## config.mk

```make
export PLATFORM = ihp-sg13g2
export DESIGN_NAME = reaction_ctrl
export DESIGN_NICKNAME = d
export VERILOG_FILES = /design/src/rtl/react_pkg.sv /design/src/rtl/reaction_ctrl_bcd2_counter.sv /design/src/rtl/reaction_ctrl.sv
export SDC_FILE = /design/constraint.sdc
export NUM_CORES = 1
export LEC_CHECK = 0
export BUFFER_PORTS_ARGS = -buffer_cell sg13g2_buf_2
export CORE_MARGIN = 20
export CORE_UTILIZATION = 25
export CTS_BUF_LIST = sg13g2_buf_4 sg13g2_buf_8
export DETAILED_ROUTE_END_ITERATION = 12
export SYNTH_ARGS = -nofsm -noshare
export SYNTH_HDL_FRONTEND = slang
export SYNTH_SLANG_ARGS = --single-unit
```

## constraint.sdc

```tcl
create_clock -name Clock -period 1.85 [get_ports Clock]
set_input_delay 0.0925 -clock Clock [delete_from_list [all_inputs] [get_ports Clock]]
set_output_delay 0.0925 -clock Clock [all_outputs]
set_load 0.005 [all_outputs]
```

## src/rtl/react_pkg.sv

```systemverilog
// react_pkg: shared state encoding, BCD limits and LFSR tap mask for reaction_ctrl.
package react_pkg;
    typedef enum logic [2:0] {IDLE, ARMED, TIMING, DONE, FAULT} state_e;
    localparam logic [3:0] BCD_MAX   = 4'd9;
    localparam logic [7:0] BEST_INIT = 8'h99;
    // x^8+x^6+x^5+x^4+1 -> feedback from bits 7,5,4,3
    localparam logic [7:0] LFSR_TAPS = 8'hB8;
endpackage

```

## src/rtl/reaction_ctrl_bcd2_counter.sv

```systemverilog
// bcd2_counter: two-digit BCD counter with synchronous clear, saturating at 99.
module bcd2_counter import react_pkg::*; (
    input  logic       clk_i,
    input  logic       rst_ni,
    input  logic       clr_i,
    input  logic       en_i,
    output logic [3:0] tens_o,
    output logic [3:0] units_o,
    output logic       max_o
);
    logic [3:0] tens_q, units_q;
    assign max_o   = (tens_q == BCD_MAX) && (units_q == BCD_MAX);
    assign tens_o  = tens_q;
    assign units_o = units_q;
    always_ff @(posedge clk_i or negedge rst_ni) begin
        if (!rst_ni) begin
            tens_q  <= '0;
            units_q <= '0;
        end else if (clr_i) begin
            tens_q  <= '0;
            units_q <= '0;
        end else if (en_i && !max_o) begin
            units_q <= (units_q == BCD_MAX) ? 4'd0 : units_q + 4'd1;
            tens_q  <= (units_q == BCD_MAX) ? tens_q + 4'd1 : tens_q;
        end
    end
endmodule

```

## src/rtl/reaction_ctrl.sv

```systemverilog
// reaction_ctrl: reaction-time game controller (random delay, LED, BCD score).
// Define REACT_BEST_EN to keep a best-score register; otherwise Best reads 99.
module reaction_ctrl import react_pkg::*; #(
    parameter int unsigned MIN_DELAY = 100,
    parameter int unsigned RAND_BITS = 8,
    parameter logic [7:0]  LFSR_SEED = 8'hA5
) (
    input  logic       Clock,
    input  logic       Resetn,
    input  logic       Start,
    input  logic       Pushn,
    input  logic       Tick,
    output logic       LEDn,
    output logic [3:0] Score1,
    output logic [3:0] Score0,
    output logic [3:0] Best1,
    output logic [3:0] Best0,
    output logic       FalseStart,
    output logic       Busy
);
    state_e     state_q, state_d;
    logic [7:0] lfsr_q;
    logic [9:0] delay_q, delay_d;
    logic       s1_q, s2_q, s3_q, press;
    logic       led_n_q, busy_q, fs_q;
    logic       sc_clr, sc_en, sc_max;

    assign press      = s3_q & ~s2_q;
    assign LEDn       = led_n_q;
    assign Busy       = busy_q;
    assign FalseStart = fs_q;

    bcd2_counter u_score (
        .clk_i  (Clock),
        .rst_ni (Resetn),
        .clr_i  (sc_clr),
        .en_i   (sc_en),
        .tens_o (Score1),
        .units_o(Score0),
        .max_o  (sc_max)
    );

    always_ff @(posedge Clock or negedge Resetn) begin
        if (!Resetn) begin
            state_q <= IDLE;
            lfsr_q  <= LFSR_SEED;
            delay_q <= '0;
            s1_q    <= 1'b1;
            s2_q    <= 1'b1;
            s3_q    <= 1'b1;
            led_n_q <= 1'b1;
            busy_q  <= 1'b0;
            fs_q    <= 1'b0;
        end else begin
            state_q <= state_d;
            lfsr_q  <= {lfsr_q[6:0], ^(lfsr_q & LFSR_TAPS)};
            delay_q <= delay_d;
            s1_q    <= Pushn;
            s2_q    <= s1_q;
            s3_q    <= s2_q;
            led_n_q <= state_d != TIMING;
            busy_q  <= (state_d == ARMED) || (state_d == TIMING);
            fs_q    <= state_d == FAULT;
        end
    end

    // A press always takes priority over a simultaneous expiry or Tick
    always_comb begin
        state_d = state_q;
        delay_d = delay_q;
        sc_clr  = 1'b0;
        sc_en   = 1'b0;
        case (state_q)
            ARMED: begin
                if (press) state_d = FAULT;
                else if (Tick) begin
                    delay_d = delay_q - 10'd1;
                    if (delay_q == 10'd1) state_d = TIMING;
                end
            end
            TIMING: begin
                if (press) state_d = DONE;
                else if (Tick) begin
                    state_d = sc_max ? DONE : TIMING;
                    sc_en   = !sc_max;
                end
            end
            default: begin
                if (Start) begin
                    state_d = ARMED;
                    delay_d = 10'(MIN_DELAY) + 10'(lfsr_q[RAND_BITS-1:0]);
                    sc_clr  = 1'b1;
                end
            end
        endcase
    end

`ifdef REACT_BEST_EN
    logic [7:0] best_q;
    always_ff @(posedge Clock or negedge Resetn) begin
        if (!Resetn) best_q <= BEST_INIT;
        else if (state_q == TIMING && state_d == DONE && {Score1, Score0} < best_q)
            best_q <= {Score1, Score0};
    end
    assign {Best1, Best0} = best_q;
`else
    assign Best1 = BCD_MAX;
    assign Best0 = BCD_MAX;
`endif
endmodule

```

==> results.sh, run 1 <==
export IMPL_ys_seq_elements=35
export IMPL_hold_path_class="input port to async pin"
export IMPL_htreeDepth=3
export IMPL_cts_resized=0
export IMPL_r2r_slack_ps=610
export IMPL_fin_nets=240
export IMPL_worst_path_max_fanout=8
export IMPL_yosysMostFrequentCell="dfrbpq_1"
export IMPL_worstPathRequired_ps=1950
export IMPL_synthFlopType="dfrbpq_1"
export IMPL_skew_ps=2.69
export IMPL_postSynthCellCount=204
export IMPL_synth_area_leaders="dfrbpq_1 52%, o21ai_1 6.6%, xnor2_1 4.4%"
export IMPL_die_w_um=155
export IMPL_multi_input_area_um2=1400
export IMPL_final_cell_area_um2=3660
export IMPL_io_pins=24
export IMPL_dp_cells=223
export IMPL_initial_core_util_pct=26.4
export IMPL_wire_per_inst_um=22.9
export IMPL_ant_nets=0
export IMPL_avgSynthCellArea_um2=16.3
export IMPL_clock_path_buffers=2
export IMPL_syn_to_final_growth_pct=10.2
export IMPL_antenna_found_initial=0
export IMPL_num_tap_cells=0
export IMPL_power_leakage_nw=572
export IMPL_rows=29
export IMPL_peakVddDrop_mv=3.10
export IMPL_rr_worst_depth=6
export IMPL_nFillCells=842
export IMPL_worst_pin_slew_ps=357
export IMPL_slew_violations=0
export IMPL_fin_crit_sh_pct=67.1
export IMPL_layout_drive_gt1_share_pct=14.7
export IMPL_tritoncts="done"
export IMPL_drt_total_wl_um=5450
export IMPL_slew_headroom_pct=85.8
export IMPL_grt_max_degree=9
export IMPL_syn_area_um2=3320
export IMPL_clock_latency_ps=220
export IMPL_drv_fanout=0
export IMPL_die_area_um2=24100
export IMPL_synth_common_cells="35 x dfrbpq_1, 24 x o21ai_1, 19 x inv_1, 12 x a21oi_1, 12 x nor2_1"
export IMPL_clk_pin_slew_ps=40
export IMPL_cap_violations=0
export IMPL_drt_first_iter_violations=37
export IMPL_via_count=1454
export IMPL_endpoint_kind="flop"
export IMPL_grt_usage_pct=3.33
export IMPL_root_buffer="buf_4"
export IMPL_worstPathArrival_ps=1340
export IMPL_grt_pass1_wl_um=8860
export IMPL_finalPower_mw=2.08
export IMPL_core_region_area_um2=12600
export IMPL_startpoint_type="flop"
export IMPL_antennaDiodeCount=0
export IMPL_first_pass_iters=4
export IMPL_fin_cells=238
export IMPL_vias_per_cell=6.11
export IMPL_setup_viol=0
export IMPL_postCtsSetupBuffers=0
export IMPL_numPortBuffers=15
export IMPL_netlist_area_leader_share_pct=51.6
export IMPL_seq_area_um2=1710
export IMPL_ys_seq_area_share_pct=51.6
export IMPL_power_per_cell_area_nw_per_um2=568
export IMPL_cts_made_buffers=9
export IMPL_postPlaceCellArea_um2=3490
export IMPL_numClockSinks=35
export IMPL_fin_util_pct=29.1
export IMPL_rsz0062_at_grt="no"
export IMPL_crit_type="flop to flop"
export IMPL_route_detailed_drc=0
export IMPL_finalHoldViolations=0
export IMPL_grt_remaining_overflow=0
export IMPL_tns_ps=0
export IMPL_synth_distinct_cells=32
export IMPL_fmax_ghz=0.806
export IMPL_die_height_um=155
export IMPL_dp_hpwl_um=4030
export IMPL_place_congestion=0.475
export IMPL_holdBufCountCts=1
export IMPL_period_needed_ps=1240
export IMPL_status="finished, final reports clean"
export IMPL_yosysTopAreaCell="dfrbpq_1"
export IMPL_ys_warn_count=1
export IMPL_grt_pass1_vias=1527
flip-flops by register name (all words and copies together), names as in the netlist:
signal	cells
u_score.units_o	4
LEDn	1
s3_q	1
Busy	1
lfsr_q	8
delay_q	10
state_q	3
s1_q	1
FalseStart	1
u_score.tens_o	4
s2_q	1
layout by cell type (no fill, tap or decap), types with 2 or more instances in the layout:
| cell | synthesis | final |
|---|---|---|
| o21ai_1 | 24 | 24 |
| nand4_1 | 2 | 2 |
| and2_1 | 2 | 2 |
| a21oi_2 | 2 | 2 |
| dfrbpq_1 | 35 | 35 |
| nor2b_1 | 6 | 6 |
| mux2_1 | 2 | 2 |
| a21oi_1 | 12 | 12 |
| nor2_1 | 12 | 12 |
| a21o_1 | 6 | 6 |
| buf_1 | 11 | 9 |
| buf_4 | 0 | 9 |
| inv_1 | 19 | 24 |
| nor3_1 | 9 | 9 |
| nand2_1 | 10 | 10 |
| a22oi_1 | 6 | 6 |
| tielo | 1 | 4 |
| nor4_1 | 3 | 3 |
| xnor2_1 | 10 | 10 |
| nand3b_1 | 2 | 2 |
| buf_2 | 1 | 16 |
| nand2b_1 | 6 | 6 |
| nand3_1 | 7 | 7 |
| or4_1 | 3 | 3 |
| nor2b_2 | 5 | 5 |
| tiehi | 1 | 4 |
critical path, stage by stage, from the launching register on:
cell	delay, ps
dfrbpq_1	230
nand2b_1	140
nor2_1	310
buf_2	200
nand3b_1	100
o21ai_1	60
a21oi_1	90
through the flow:
stage | hold slack [ps] | worst slack (ps)
6_report | 97.2 | 609
5_1_grt | 71.5 | 487
4_1_cts | 87.2 | 591
3_5_place_dp | 186 | 617
3_3_place_gp | 185 | 643
2_1_floorplan | 143 | 764
report_power, final:
part           total, mW  switching (mW)  internal, mW
Combinational      0.442           0.263         0.180
Sequential          1.27          0.0875          1.19
Clock              0.366           0.179         0.186
worst paths after layout:
path                                      startpoint                endpoint
worst min register to register        s1_q$_DFF_PN1_          s2_q$_DFF_PN1_
max in group asynchronous                     Resetn  delay_q[8]$_DFFE_PN0P_
min in group Clock                             Start  delay_q[9]$_DFFE_PN0P_
worst max-delay path            state_q[1]$_DFF_PN0_  delay_q[1]$_DFFE_PN0P_
worst min-delay path                          Resetn     lfsr_q[6]$_DFF_PN0_
worst max register to register  state_q[1]$_DFF_PN0_  delay_q[1]$_DFFE_PN0P_
per-layer routing:
metal	global-route usage, %	up-vias	wire length [µm]
Metal5	0	-	0
Metal1	-	775	-
Metal3	5.82	15	2520
Metal4	0	0	75
Metal2	7.68	664	2850
layout make-up:
class / count / area share (%)
clock buffers: 9 / 3.57
clock inverters: 5 / 0.743
inverters: 19 / 2.82
multi-input cells: 136 / 38.3
flip-flops and latches: 35 / 46.8
tie cells: 8 / 1.59
repair buffers: 26 / 6.19
logic make-up after synthesis:
kind of cell / count (synthesis) / share of synthesized area [%]
compound gates: 51 / 15.4
xor+xnor: 11 / 4.81
buf+inv: 31 / 5.79
flops: 35 / 51.6
mux: 2 / 1.09
other cells: 2 / 0.437
simple gates: 72 / 20.9
Power figures use the tool's default switching activity.
==> run 2, diff against run 1 <==
clock period = 1.13 ns   (was 1.85 ns; I/O delays follow)
==> run 2 against run 1 <==
Power rose by 71%; highest routed layer unchanged; largest cell class unchanged; global-route usage rose by 0.092 points; non-clock buffer count rose by 26; utilization rose by 1.9 points; hold slack got worse by 36 ps; clock skew rose by 3.6 ps; design area rose by 6.5%; sequential share of layout area fell by 2.7 points; first-iteration DRC count rose by 78%; flip-flop and latch count did not move; wire length rose by 5.1%.
==> results.sh, run 2 (same netlist as run 1, synthesis figures left out) <==
export IMPL_metal4_length_um=60
export IMPL_clk_pin_slew_ps=40
export IMPL_hold_path_class="input port to async pin"
export IMPL_fmax_ghz=0.930
export IMPL_finalPower_mw=3.56
export IMPL_layout_drive_gt1_share_pct=18.9
export IMPL_finalHoldViolations=0
export IMPL_fin_util_pct=31.0
export IMPL_ant_nets=0
export IMPL_slew_headroom_pct=91.3
export IMPL_dp_cells=245
export IMPL_skew_ps=6.27
export IMPL_final_cell_mix="32 x dfrbpq_1, 30 x buf_1, 24 x inv_1, 24 x o21ai_1, 20 x buf_2"
export IMPL_worstPathRequired_ps=1240
export IMPL_drt_first_iter_violations=66
export IMPL_power_per_cell_area_nw_per_um2=913
export IMPL_drt_metal2_wl_um=2950
export IMPL_top_regs="delay_q (10), lfsr_q (8)"
export IMPL_largest_reg_flops=10
export IMPL_metal3_wirelength_um=2710
export IMPL_cap_violations=0
export IMPL_antennaDiodeCount=0
export IMPL_postPlaceCellArea_um2=3660
export IMPL_die_height_um=155
export IMPL_worst_pin_slew_ps=217
export IMPL_htreeDepth=3
export IMPL_period_needed_ps=1080
export IMPL_grt_pass1_vias=1604
export IMPL_tritoncts="done"
export IMPL_endpoint="Busy$_DFF_PN0_"
export IMPL_grt_usage_pct=3.42
export IMPL_endpoint_kind="flop"
export IMPL_mostFrequentLayoutCell="dfrbpq_1"
export IMPL_io_pins=24
export IMPL_rows=29
export IMPL_dp_hpwl_um=4330
export IMPL_grt_remaining_overflow=0
export IMPL_r2r_slack_ps=50
export IMPL_crit_path_start="delay_q[3]$_DFFE_PN0P_"
export IMPL_startpoint_type="flop"
export IMPL_peakVddDrop_mv=7.70
export IMPL_antenna_found_initial=0
export IMPL_numPortBuffers=15
export IMPL_crit_type="flop to flop"
export IMPL_numClockSinks=35
export IMPL_grt_max_degree=9
export IMPL_initial_core_util_pct=26.4
export IMPL_clock_path_buffers=2
export IMPL_worst_path_max_fanout=3
export IMPL_rr_worst_depth=6
export IMPL_layout_setup_ws_ps=55.0
export IMPL_vias_per_cell=5.87
export IMPL_timing_hold_ws_ps=60.9
export IMPL_grt_pass1_wl_um=9100
export IMPL_root_buffer="buf_4"
export IMPL_first_pass_iters=4
export IMPL_route_detailed_drc=0
export IMPL_die_w_um=155
export IMPL_place_worst_setup_slack_ps=15.4
export IMPL_core_region_area_um2=12600
export IMPL_worstPathArrival_ps=1190
export IMPL_tns_ps=0
export IMPL_drv_fanout=0
export IMPL_r2r_end="Busy$_DFF_PN0_"
export IMPL_die_area_um2=24100
export IMPL_slew_violations=0
export IMPL_rr_startpoint="delay_q[3]$_DFFE_PN0P_"
export IMPL_status="finished, final reports clean"
export IMPL_fin_nets=266
export IMPL_power_leakage_nw=556
export IMPL_wire_per_inst_um=21.7
export IMPL_fin_cells=264
export IMPL_place_congestion=0.475
export IMPL_fin_crit_sh_pct=95.1
export IMPL_regMostFlops="delay_q"
export IMPL_clock_latency_ps=230
export IMPL_cts_made_buffers=9
export IMPL_syn_to_final_growth_pct=17.4
export IMPL_nFillCells=849
export IMPL_final_cell_area_um2=3900
export IMPL_num_tap_cells=0
export IMPL_drt_total_wl_um=5720
export IMPL_setup_viol=0
export IMPL_via_count=1550
[run 2: worst min-delay path by stage]
stage / startpoint / to / cells past startpoint
after floorplan: Pushn / s1_q$_DFF_PN1_ / 1
after global placement: Pushn / s1_q$_DFF_PN1_ / 2
after detailed placement: Pushn / s1_q$_DFF_PN1_ / 2
after CTS: Resetn / lfsr_q[7]$_DFF_PN1_ / 1
after global routing: Resetn / lfsr_q[5]$_DFF_PN1_ / 1
final: Resetn / lfsr_q[7]$_DFF_PN1_ / 1
[run 2: layout make-up]
class,count,area (µm²),share of cell area [%]
tie cells,8,58.1,1.49
clock inverters,5,27.2,0.698
clock buffers,9,131,3.35
inverters,19,103,2.65
flip-flops and latches,35,1720,44.1
repair buffers,52,430,11.0
multi-input cells,136,1430,36.7
[run 2: report_power, final]
part	total [mW]	switching (mW)	internal (mW)
Combinational	0.880	0.501	0.378
Sequential	2.08	0.131	1.94
Clock	0.607	0.302	0.305
Total	3.56	0.935	2.63
[run 2: metal layers]
| metal | vias to the layer above | part of all wire (%) | GRT usage [%] |
|---|---|---|---|
| Metal2 | 702 | 52 | 7.70 |
| Metal1 | 831 | - | - |
| Metal3 | 17 | 47 | 6.13 |
| Metal5 | - | 0 | 0 |
| Metal4 | 0 | 1.0 | 0 |
[run 2: critical path: stages, from the launching register on]
cell and delay, ps:
dfrbpq_1 210, nor4_2 170, nand4_1 170, o21ai_1 150, buf_1 110, nor2_1 40
mux2_1 110
[run 2: timing repair]
| item | CTS | global route |
|---|---|---|
| gates cloned | 0 | 0 |
| endpoints found under the hold margin | 1 | 0 |
| hold buffers | 1 | 0 |
| pin swaps | 0 | 9 |
| gates resized for setup | 1 | 12 |
| setup endpoints to repair | 1 | 17 |
| setup buffers | 0 | 4 |
